[config.mk]
export PLATFORM = asap7
export DESIGN_NAME = multi_timer
export DESIGN_NICKNAME = d
export VERILOG_FILES = /design/src/rtl/multi_timer.sv
export SDC_FILE = /design/constraint.sdc
export NUM_CORES = 1
export LEC_CHECK = 0
export BUFFER_PORTS_ARGS = -buffer_cell BUFx2_ASAP7_75t_R
export CORE_UTILIZATION = 34
export CORNER = TC
export DETAILED_ROUTE_END_ITERATION = 8
export SLEW_MARGIN = 5
export SYNTH_ARGS = -nofsm -noshare
export SYNTH_HDL_FRONTEND = slang
export SYNTH_SLANG_ARGS = --single-unit
export TNS_END_PERCENT = 20
[constraint.sdc]
# times in ps, capacitances in fF
create_clock -name CLK -period 670 [get_ports CLK]
set_input_delay 33.5 -clock CLK [delete_from_list [all_inputs] [get_ports CLK]]
set_output_delay 33.5 -clock CLK [all_outputs]
set_load 0.5 [all_outputs]
[src/rtl/multi_timer.sv]
// rtl/multi_timer.sv - multi-channel timer with FREE/PWM/ONESHOT modes
// Optional terminal-count flags enabled by defining MULTI_TIMER_IRQ_EN.
module multi_timer #(
    parameter int CHANNELS = 4,
    parameter int WIDTH    = 16,
    parameter int PRESCALE = 1,
    localparam int AW      = $clog2(CHANNELS) + 2
) (
    input  logic                CLK,
    input  logic                RESET,
    input  logic                wr_en,
    input  logic [AW-1:0]       wr_addr,
    input  logic [WIDTH-1:0]    wr_data,
    input  logic [AW-1:0]       rd_addr,
    output logic [WIDTH-1:0]    rd_data,
    output logic [CHANNELS-1:0] tc_oc,
    output logic [CHANNELS-1:0] tc_int
);

    localparam int PW = (PRESCALE > 1) ? $clog2(PRESCALE) : 1;

    typedef enum logic [1:0] {
        MODE_FREE    = 2'd0,
        MODE_PWM     = 2'd1,
        MODE_ONESHOT = 2'd2,
        MODE_RSVD    = 2'd3
    } mode_e;

    logic [PW-1:0]       pre_q, pre_d;
    logic                tick;
    logic [CHANNELS-1:0] en_q, en_d;
    logic [CHANNELS-1:0] oc_q, oc_d;
    mode_e               mode_q [CHANNELS];
    mode_e               mode_d [CHANNELS];
    logic [WIDTH-1:0]    top_q  [CHANNELS];
    logic [WIDTH-1:0]    top_d  [CHANNELS];
    logic [WIDTH-1:0]    cmp_q  [CHANNELS];
    logic [WIDTH-1:0]    cmp_d  [CHANNELS];
    logic [WIDTH-1:0]    cnt_q  [CHANNELS];
    logic [WIDTH-1:0]    cnt_d  [CHANNELS];
    logic [WIDTH-1:0]    nxt_cnt[CHANNELS];
    logic [CHANNELS-1:0] term;
    logic [CHANNELS-1:0] term_ev;
    logic [CHANNELS-1:0] int_clr;
    logic [WIDTH-1:0]    rd_data_q, rd_data_d;
    logic [AW-1:0]       wr_ch, rd_ch;

    assign wr_ch = wr_addr >> 2;
    assign rd_ch = rd_addr >> 2;

    assign tick  = (pre_q == PW'(PRESCALE - 1));
    assign pre_d = tick ? '0 : pre_q + 1'b1;

    // ">=" rather than "==" so a TOP written below cnt still wraps on the next tick
    always_comb begin
        for (int i = 0; i < CHANNELS; i++) begin
            term[i]    = (cnt_q[i] >= top_q[i]);
            nxt_cnt[i] = term[i] ? '0 : cnt_q[i] + 1'b1;
        end
    end

    always_comb begin
        en_d    = en_q;
        oc_d    = oc_q;
        mode_d  = mode_q;
        top_d   = top_q;
        cmp_d   = cmp_q;
        cnt_d   = cnt_q;
        term_ev = '0;
        int_clr = '0;
        for (int i = 0; i < CHANNELS; i++) begin
            if (tick && en_q[i]) begin
                case (mode_q[i])
                    MODE_FREE: begin
                        cnt_d[i]   = nxt_cnt[i];
                        term_ev[i] = term[i];
                        if (cnt_q[i] == cmp_q[i]) oc_d[i] = ~oc_q[i];
                    end
                    MODE_PWM: begin
                        cnt_d[i]   = nxt_cnt[i];
                        term_ev[i] = term[i];
                        oc_d[i]    = (nxt_cnt[i] < cmp_q[i]);
                    end
                    MODE_ONESHOT: begin
                        cnt_d[i]   = nxt_cnt[i];
                        term_ev[i] = term[i];
                        oc_d[i]    = ~term[i];
                        if (term[i]) en_d[i] = 1'b0;
                    end
                    default: oc_d[i] = 1'b0;
                endcase
            end
            // Register writes land after the tick update so they override it
            if (wr_en && (wr_ch == AW'(i))) begin
                case (wr_addr[1:0])
                    2'd0: begin
                        en_d[i]    = wr_data[0];
                        mode_d[i]  = mode_e'(wr_data[2:1]);
                        int_clr[i] = wr_data[7];
                        if (mode_e'(wr_data[2:1]) != mode_q[i]) begin
                            cnt_d[i] = '0;
                            oc_d[i]  = 1'b0;
                        end
                    end
                    2'd1:    top_d[i] = wr_data;
                    2'd2:    cmp_d[i] = wr_data;
                    default: ;
                endcase
            end
        end
    end

    always_comb begin
        rd_data_d = '0;
        for (int i = 0; i < CHANNELS; i++) begin
            if (rd_ch == AW'(i)) begin
                case (rd_addr[1:0])
                    2'd0:    rd_data_d = WIDTH'({mode_d[i], en_d[i]});
                    2'd1:    rd_data_d = top_d[i];
                    2'd2:    rd_data_d = cmp_d[i];
                    default: rd_data_d = cnt_d[i];
                endcase
            end
        end
    end

    always_ff @(posedge CLK) begin
        if (RESET) begin
            pre_q     <= '0;
            en_q      <= '0;
            oc_q      <= '0;
            mode_q    <= '{default: MODE_FREE};
            top_q     <= '{default: '0};
            cmp_q     <= '{default: '0};
            cnt_q     <= '{default: '0};
            rd_data_q <= '0;
        end else begin
            pre_q     <= pre_d;
            en_q      <= en_d;
            oc_q      <= oc_d;
            mode_q    <= mode_d;
            top_q     <= top_d;
            cmp_q     <= cmp_d;
            cnt_q     <= cnt_d;
            rd_data_q <= rd_data_d;
        end
    end

    assign rd_data = rd_data_q;
    assign tc_oc   = oc_q;

`ifdef MULTI_TIMER_IRQ_EN
    logic [CHANNELS-1:0] int_q, int_d;
    logic                unused_bits;

    assign int_d = term_ev | (int_q & ~int_clr);

    always_ff @(posedge CLK) begin
        if (RESET) int_q <= '0;
        else       int_q <= int_d;
    end

    assign tc_int      = int_q;
    assign unused_bits = ^wr_data[WIDTH-1:3];
`else
    logic unused_bits;

    assign tc_int      = '0;
    assign unused_bits = ^{wr_data[WIDTH-1:3], term_ev, int_clr};
`endif

endmodule

==> impl_metrics.json, run 1 <==
{
  "cts_root_buf": "BUFx8",
  "synth_area_sq_um": 257,
  "synth_comb_area_leader": "compound AO/OA/AOI/OAI gates",
  "die_x_um": 29.5,
  "drc_errors": 0,
  "async_reset_ff_frac": 0,
  "antennaDiodeCount": 0,
  "setup_violations": 0,
  "cts_hold_buf": 2,
  "synth.avg_cell_area_sq_um": 0.119,
  "gp_congestion": 0.613,
  "min_period_over_period": 0.818,
  "grt_max_degree": 43,
  "grt_pass1_wl_um": 10800,
  "grt_pass1_vias": 17413,
  "cp-start-kind": "register",
  "synthTopCellsByArea": "DFFHQNx1, XNOR2x2, OA211x2, AO21x1, NAND2x1",
  "cts_sinks": 225,
  "dr.pass1.iters": 4,
  "synth_fa_ha_area_frac": 0.00409,
  "dieHeight_um": 29.5,
  "hold_ws_ps": 6.25,
  "coreArea_sq_um": 748,
  "routed_wl_um": 7540,
  "fin_skew_ps": 8.26,
  "slew_headroom": 0.191,
  "critPathKind": "register to register",
  "crit_arrival_ps": 625,
  "cap_violations": 0,
  "powerDensity_nw_per_um2": 3400,
  "vias": 20564,
  "grt_use_total": 0.100,
  "tns_ps": 0,
  "hold_viol_final": 0,
  "hp-class": "input port to register",
  "static-leakage-power_nw": 270,
  "synth-compound-area-share": 0.301,
  "syn_to_final_growth_pct": 2.26,
  "cts_setup_buffers": 0,
  "synthFlopType": "DFFHQNx1",
  "final_nets": 2105,
  "synth_seq_cells": 225,
  "status": "complete, no violations",
  "drt_iter0_markers": 495,
  "die_area_sq_um": 869,
  "max_freq_mhz": 1820,
  "cp_cell_sequence": "INVx1, AO22x1, AO222x2, OA221x2, NOR2x1, AND3x1, NAND2x1, MAJx2, AND3x1, OR3x1, OA211x2",
  "clockBufferDepth": 3,
  "rows": 101,
  "ys_seq_area_frac": 0.255,
  "maxSlewViolCount": 0,
  "timing.critical_path.mode_cell": "AND3x1",
  "slowest_stage": "NOR2x1",
  "slowest_delay_ps": 104,
  "io_pins": 51,
  "start_util": 0.343,
  "grt.overflow.total": 0,
  "cts_tree": "done",
  "synthXorXnorAreaFrac": 0.0925,
  "timing.final.crit_period_ps": 548,
  "cts-resized-gates": 0,
  "antenna_left": 0,
  "grt_setup_unrepaired": "false",
  "io_buffer_count": 46,
  "yosysTopAreaCell": "DFFHQNx1",
  "worst_pin_slew_ps": 259,
  "crit_required_ps": 746,
  "drive_gt1_frac": 0.358,
  "htreeDepth": 1,
  "numCtsBuffers": 15,
  "synth-simple-area-share": 0.268,
  "clk_transition_reported_paths_ps": 19,
  "yosys.area.top_type_share": 0.255,
  "clk_latency_ps": 86,
  "synth_warnings": 1,
  "peakVddDrop_v": 0.00213,
  "wl_per_cell_um": 3.22,
  "syn-instance-count": 2167,
  "via_per_inst": 8.80,
  "dpl.hpwl_um": 5550,
  "crit_fanout": 32,
  "end_kind": "register",
  "ys_types": 42
}
==> synthesized netlist by cell type, types with 2 or more instances <==
cell and n:
OR3x1 72, AND5x1 13, OA31x2 4, AO22x1 30
INVx1 170, NAND2x1 179, OAI21x1 43, AND2x2 159
XNOR2x2 131, OR5x1 9, AO211x2 5, OR4x1 32
OA221x2 4, NOR2x1 144, OA22x2 15, AND3x1 69
AO222x2 7, NOR3x1 4, OA33x2 3, AO33x2 2
AO32x1 29, AO21x1 189, OR2x2 45, MAJx2 8
DFFHQNx1 225, OA222x2 3, AOI21x1 31, OAI22x1 8
AO221x1 29, BUFx2 174, AOI211x1 10, AOI221x1 4
OA21x2 108, OA211x2 142, AO31x2 3, XOR2x2 16
AND4x1 37, AOI22x1 7
==> path summary, 6_finish.rpt <==
kind / start / to / slack, ps / depth (start not counted)
max: cnt_q[23]$_SDFF_PP0_ / tc_oc[2]$_SDFF_PP0_ / 122 / 11
min: wr_data[11] / cmp_q[43]$_SDFF_PP0_ / 6 / 2
max reg2reg: cnt_q[23]$_SDFF_PP0_ / tc_oc[2]$_SDFF_PP0_ / 122 / 11
min reg2reg: en_q[3]$_SDFF_PP0_ / en_q[3]$_SDFF_PP0_ / 73 / 2
==> routing by layer <==
metal  share of wire  global-route usage  up-vias  wire (um)
M7                 0                   0        -          0
M6                 0                   0        0          0
M5             0.017              0.0119        0        129
M4              0.10              0.0206      105        790
M3              0.48               0.204     1403       3650
M2              0.39               0.249    11646       2970
M1                 -                   -     7410          -
==> critical path, delay by kind of cell, from the launching register on <==
kind	cells	cell delay, ps
AOI/OAI and AO/OA	4	165
DFF	1	75
adders and majority gates	1	29
buffers and inverters	1	34
and+or+nand+nor	5	226
==> state kept, by name (all words and copies together) (netlist names) <==
signal	flops
cmp_q	64
cnt_q	64
top_q	64
rd_data	16
mode_q	8
en_q	4
tc_oc	4
pre_q	1
==> power by group <==
group	total (W)	internal, W	switching [W]
Combinational	0.000153	0.0000619	0.0000910
Sequential	0.000417	0.000407	0.00000983
Clock	0.000323	0.000167	0.000157
==> cell families after synthesis <==
logic type,after synthesis
DFF,225
xor gates and xnor gates,148
and+or+nand+nor,764
other,1
adders and majority gates,8
AOI/OAI and AO/OA,676
buffers and inverters,345
==> placed cells by master, fill, tap and decap left out, types with 4 or more instances in the layout <==
cell type,n
AO21x1,189
OA211x2,142
AOI21x1,31
XOR2x2,16
OA22x2,15
OA21x2,108
OR4x1,32
BUFx3,14
BUFx2,47
INVx3,4
AO211x2,5
AO32x1,29
AO22x1,30
AND5x1,13
BUFx6f,4
OR2x2,45
AO222x2,7
NOR3x1,4
AND4x1,37
OA221x2,4
AND2x2,159
BUFx16f,12
NAND2x1,179
AOI221x1,4
AOI22x1,7
DFFHQNx1,225
INVx1,169
OR5x1,9
AND3x1,69
XNOR2x2,131
OR3x1,72
OAI21x1,43
MAJx2,8
OAI22x1,8
NOR2x1,144
TIELOx1,5
AOI211x1,10
AO221x1,29
OA31x2,4
==> final cells by class <==
| type | count | area [sq um] |
|---|---|---|
| fillers | 3535 | 485 |
| clock buffers | 20 | 5.22 |
| tie cells | 5 | 0.219 |
| well taps | 253 | 7.38 |
| multi-input cells | 1596 | 171 |
| clock inverters | 4 | 0.598 |
| flip-flops and latches | 225 | 65.6 |
| inverters | 170 | 7.46 |
| repair buffers | 65 | 5.23 |
==> through the flow <==
stage | setup slack (ps) | cells | total power [W] | cell area [sq um] | utilization
after floorplan | 200 | 2171 | 0.000559 | 257 | -
after global placement | 138 | 2312 | 0.000582 | 257 | 0.343
after detailed placement | 135 | 2312 | 0.000582 | 257 | 0.343
after CTS | 125 | 2338 | 0.000893 | 263 | 0.351
after global routing | 108 | 2338 | 0.000909 | 263 | 0.351
final | 122 | 2338 | 0.000894 | 263 | 0.351
No activity file was read; power rests on OpenSTA's default activity.
==> run 2, diff against run 1 <==
==> constraint.sdc (replaced) <==
# times in ps, capacitances in fF
create_clock -name CLK -period 450 [get_ports CLK]
set_input_delay 22.5 -clock CLK [delete_from_list [all_inputs] [get_ports CLK]]
set_output_delay 22.5 -clock CLK [all_outputs]
set_load 0.5 [all_outputs]
==> run 2 against run 1 <==
Cell area up 6.1%. Count of clock-buffer cells in the layout rose by 3. Total power rose by 57%. Sequential power up 49%. Critical path depth is 1 higher. Global-route usage increased by 0.30 points. Sequential share of layout area shrank 1.4 points. Non-clock buffer count increased by 162. Worst hold slack better by 0.97 ps. Register-to-register slack got worse by 120 ps. Critical endpoint is now rd_data[7]$_SDFF_PP0_.
==> impl_metrics.json, run 2 (synthesis gave the netlist of run 1 again) <==
{
  "status": "complete, no violations",
  "wl_m4_um": 814,
  "min_path_cells": 4,
  "io_pins": 51,
  "cp-start-kind": "register",
  "antennaDiodeCount": 0,
  "worst_slack_ps": 1.70,
  "vias": 21182,
  "end_kind": "register",
  "critPathKind": "register to register",
  "timing.final.crit_period_ps": 448,
  "grt_pass1_vias": 18338,
  "htreeDepth": 1,
  "internal_power_w": 0.00101,
  "rrSetupSlack_ps": 2,
  "dieHeight_um": 29.5,
  "p_sw_frac": 0.282,
  "m3_length_um": 3850,
  "final_nets": 2269,
  "max_freq_mhz": 2230,
  "syn_to_final_growth_pct": 8.46,
  "combPwrFrac": 0.180,
  "grt_use_total": 0.103,
  "setup_violations": 0,
  "drt_iter0_markers": 527,
  "slew_headroom": 0.525,
  "fin_skew_ps": 9.16,
  "pre_cts_ws_ps": 0.523,
  "via_per_inst": 8.46,
  "clockBufferDepth": 3,
  "worstHoldStart": "wr_addr[0]",
  "cts_tree": "done",
  "hold_viol_final": 0,
  "clk_transition_reported_paths_ps": 17,
  "io_buffer_count": 46,
  "hp-class": "input port to register",
  "rr_endpoint": "rd_data[7]$_SDFF_PP0_",
  "layout.cells.most_common_list": "DFFHQNx1, AO21x1, NAND2x1",
  "antenna_left": 0,
  "p_sw_w": 0.000395,
  "cts_sinks": 225,
  "final_common_cell": "DFFHQNx1",
  "die_area_sq_um": 869,
  "grt_pass1_wl_um": 11100,
  "rows": 101,
  "drt-m2-wl_um": 2900,
  "routed_wl_um": 7740,
  "crit_arrival_ps": 517,
  "clk_latency_ps": 89,
  "cap_violations": 0,
  "grt.overflow.total": 0,
  "drc_errors": 0,
  "crit_required_ps": 519,
  "min_to": "mode_q[1]$_SDFF_PP0_",
  "top_regs": "cmp_q x64, cnt_q x64, top_q x64",
  "grt_setup_unrepaired": "true",
  "powerDensity_nw_per_um2": 5030,
  "reg2reg_from": "cnt_q[47]$_SDFF_PP0_",
  "r2r_cells": 12,
  "numCtsBuffers": 16,
  "dpl.hpwl_um": 5820,
  "cts_root_buf": "BUFx8",
  "coreArea_sq_um": 748,
  "clkPwrFrac": 0.377,
  "seqPwrFrac": 0.443,
  "gp_congestion": 0.636,
  "crit_fanout": 20,
  "dr.pass1.iters": 7,
  "grt_max_degree": 55,
  "worst_pin_slew_ps": 152,
  "drive_gt1_frac": 0.407,
  "maxSlewViolCount": 0,
  "start_util": 0.343,
  "min_period_over_period": 0.996,
  "die_x_um": 29.5,
  "peakVddDrop_v": 0.00291,
  "nFillCells": 3585,
  "static-leakage-power_nw": 303,
  "wl_per_cell_um": 3.09,
  "hold_ws_ps": 7.21
}
==> run 2: changes by cell type in the layout (fill, tap and decap cells not counted), moves of 2 or more <==
cell | before | now
BUFx6f | 4 | 10
BUFx4f | 2 | 0
INVx1 | 169 | 167
CKINVDCx5p33 | 0 | 2
BUFx2 | 47 | 63
BUFx16f | 12 | 14
INVx2 | 0 | 2
BUFx3 | 14 | 157
==> run 2: timing repair <==
item / in CTS / in global routing
hold endpoints to repair: 52 / 0
endpoints found under the setup margin: 2 / 16
pin swaps: 1 / 5
hold buffers: 15 / 0
gates cloned: 0 / 1
setup buffers: 1 / 9
gates resized for setup: 1 / 4
==> run 2: how the worst max path moves through the flow <==
stage / startpoint / depth (start not counted) / to
finish: cnt_q[47]$_SDFF_PP0_ / 12 / rd_data[7]$_SDFF_PP0_
global route: cnt_q[44]$_SDFF_PP0_ / 13 / rd_data[3]$_SDFF_PP0_
CTS: cnt_q[54]$_SDFF_PP0_ / 13 / tc_oc[0]$_SDFF_PP0_
detailed placement: cnt_q[51]$_SDFF_PP0_ / 11 / tc_oc[0]$_SDFF_PP0_
global placement: cnt_q[51]$_SDFF_PP0_ / 11 / tc_oc[0]$_SDFF_PP0_
floorplan: cnt_q[16]$_SDFF_PP0_ / 12 / tc_oc[2]$_SDFF_PP0_
==> run 2: layer usage <==
metal / share of wire / vias up / GRT usage
M7: 0 / - / 0
M6: 0 / 0 / 0
M5: 0.023 / 0 / 0.0160
M4: 0.11 / 134 / 0.0247
M3: 0.50 / 1450 / 0.218
M2: 0.37 / 11854 / 0.241
M1: - / 7744 / -
==> run 2: critical path, stage by stage, from the launching register on <==
cell and delay, ps:
DFFHQNx1 57, XNOR2x2 38, AND4x1 22, AND4x1 22, OA211x2 38, OR4x1 45
BUFx6f 28, OR2x6 35, OR4x1 39, AO21x1 32, OR3x1 33, AND4x1 21
AOI21x1 13
==> run 2: cell type report <==
type / count / area, sq um / share of cell area
well taps: 253 / 7.38 / 0.0265
multi-input cells: 1597 / 171 / 0.615
clock inverters: 5 / 0.860 / 0.00309
clock buffers: 23 / 6.08 / 0.0218
flip-flops and latches: 225 / 65.6 / 0.235
tie cells: 5 / 0.219 / 0.000785
inverters: 170 / 7.49 / 0.0269
repair buffers: 227 / 19.6 / 0.0702
==> run 2: power by group through the flow <==
stage	Clock [W]	Combinational [W]	Sequential [W]
final	0.000529	0.000253	0.000621
after global routing	0.000547	0.000261	0.000620
after CTS	0.000530	0.000243	0.000622
after detailed placement	0	0.000240	0.000640
after global placement	0	0.000239	0.000640
after floorplan	0	0.000195	0.000637
==> run 2: stage by stage <==
step	util	setup TNS (ps)	cell area [sq um]	power, W	instances
3_3_place_gp	0.360	0	269	0.000879	2451
4_1_cts	0.371	0	277	0.00140	2495
2_1_floorplan	-	-46.4	257	0.000832	2171
3_5_place_dp	0.360	0	269	0.000880	2451
5_1_grt	0.372	-12.5	279	0.00143	2505
6_report	0.372	0	279	0.00140	2505
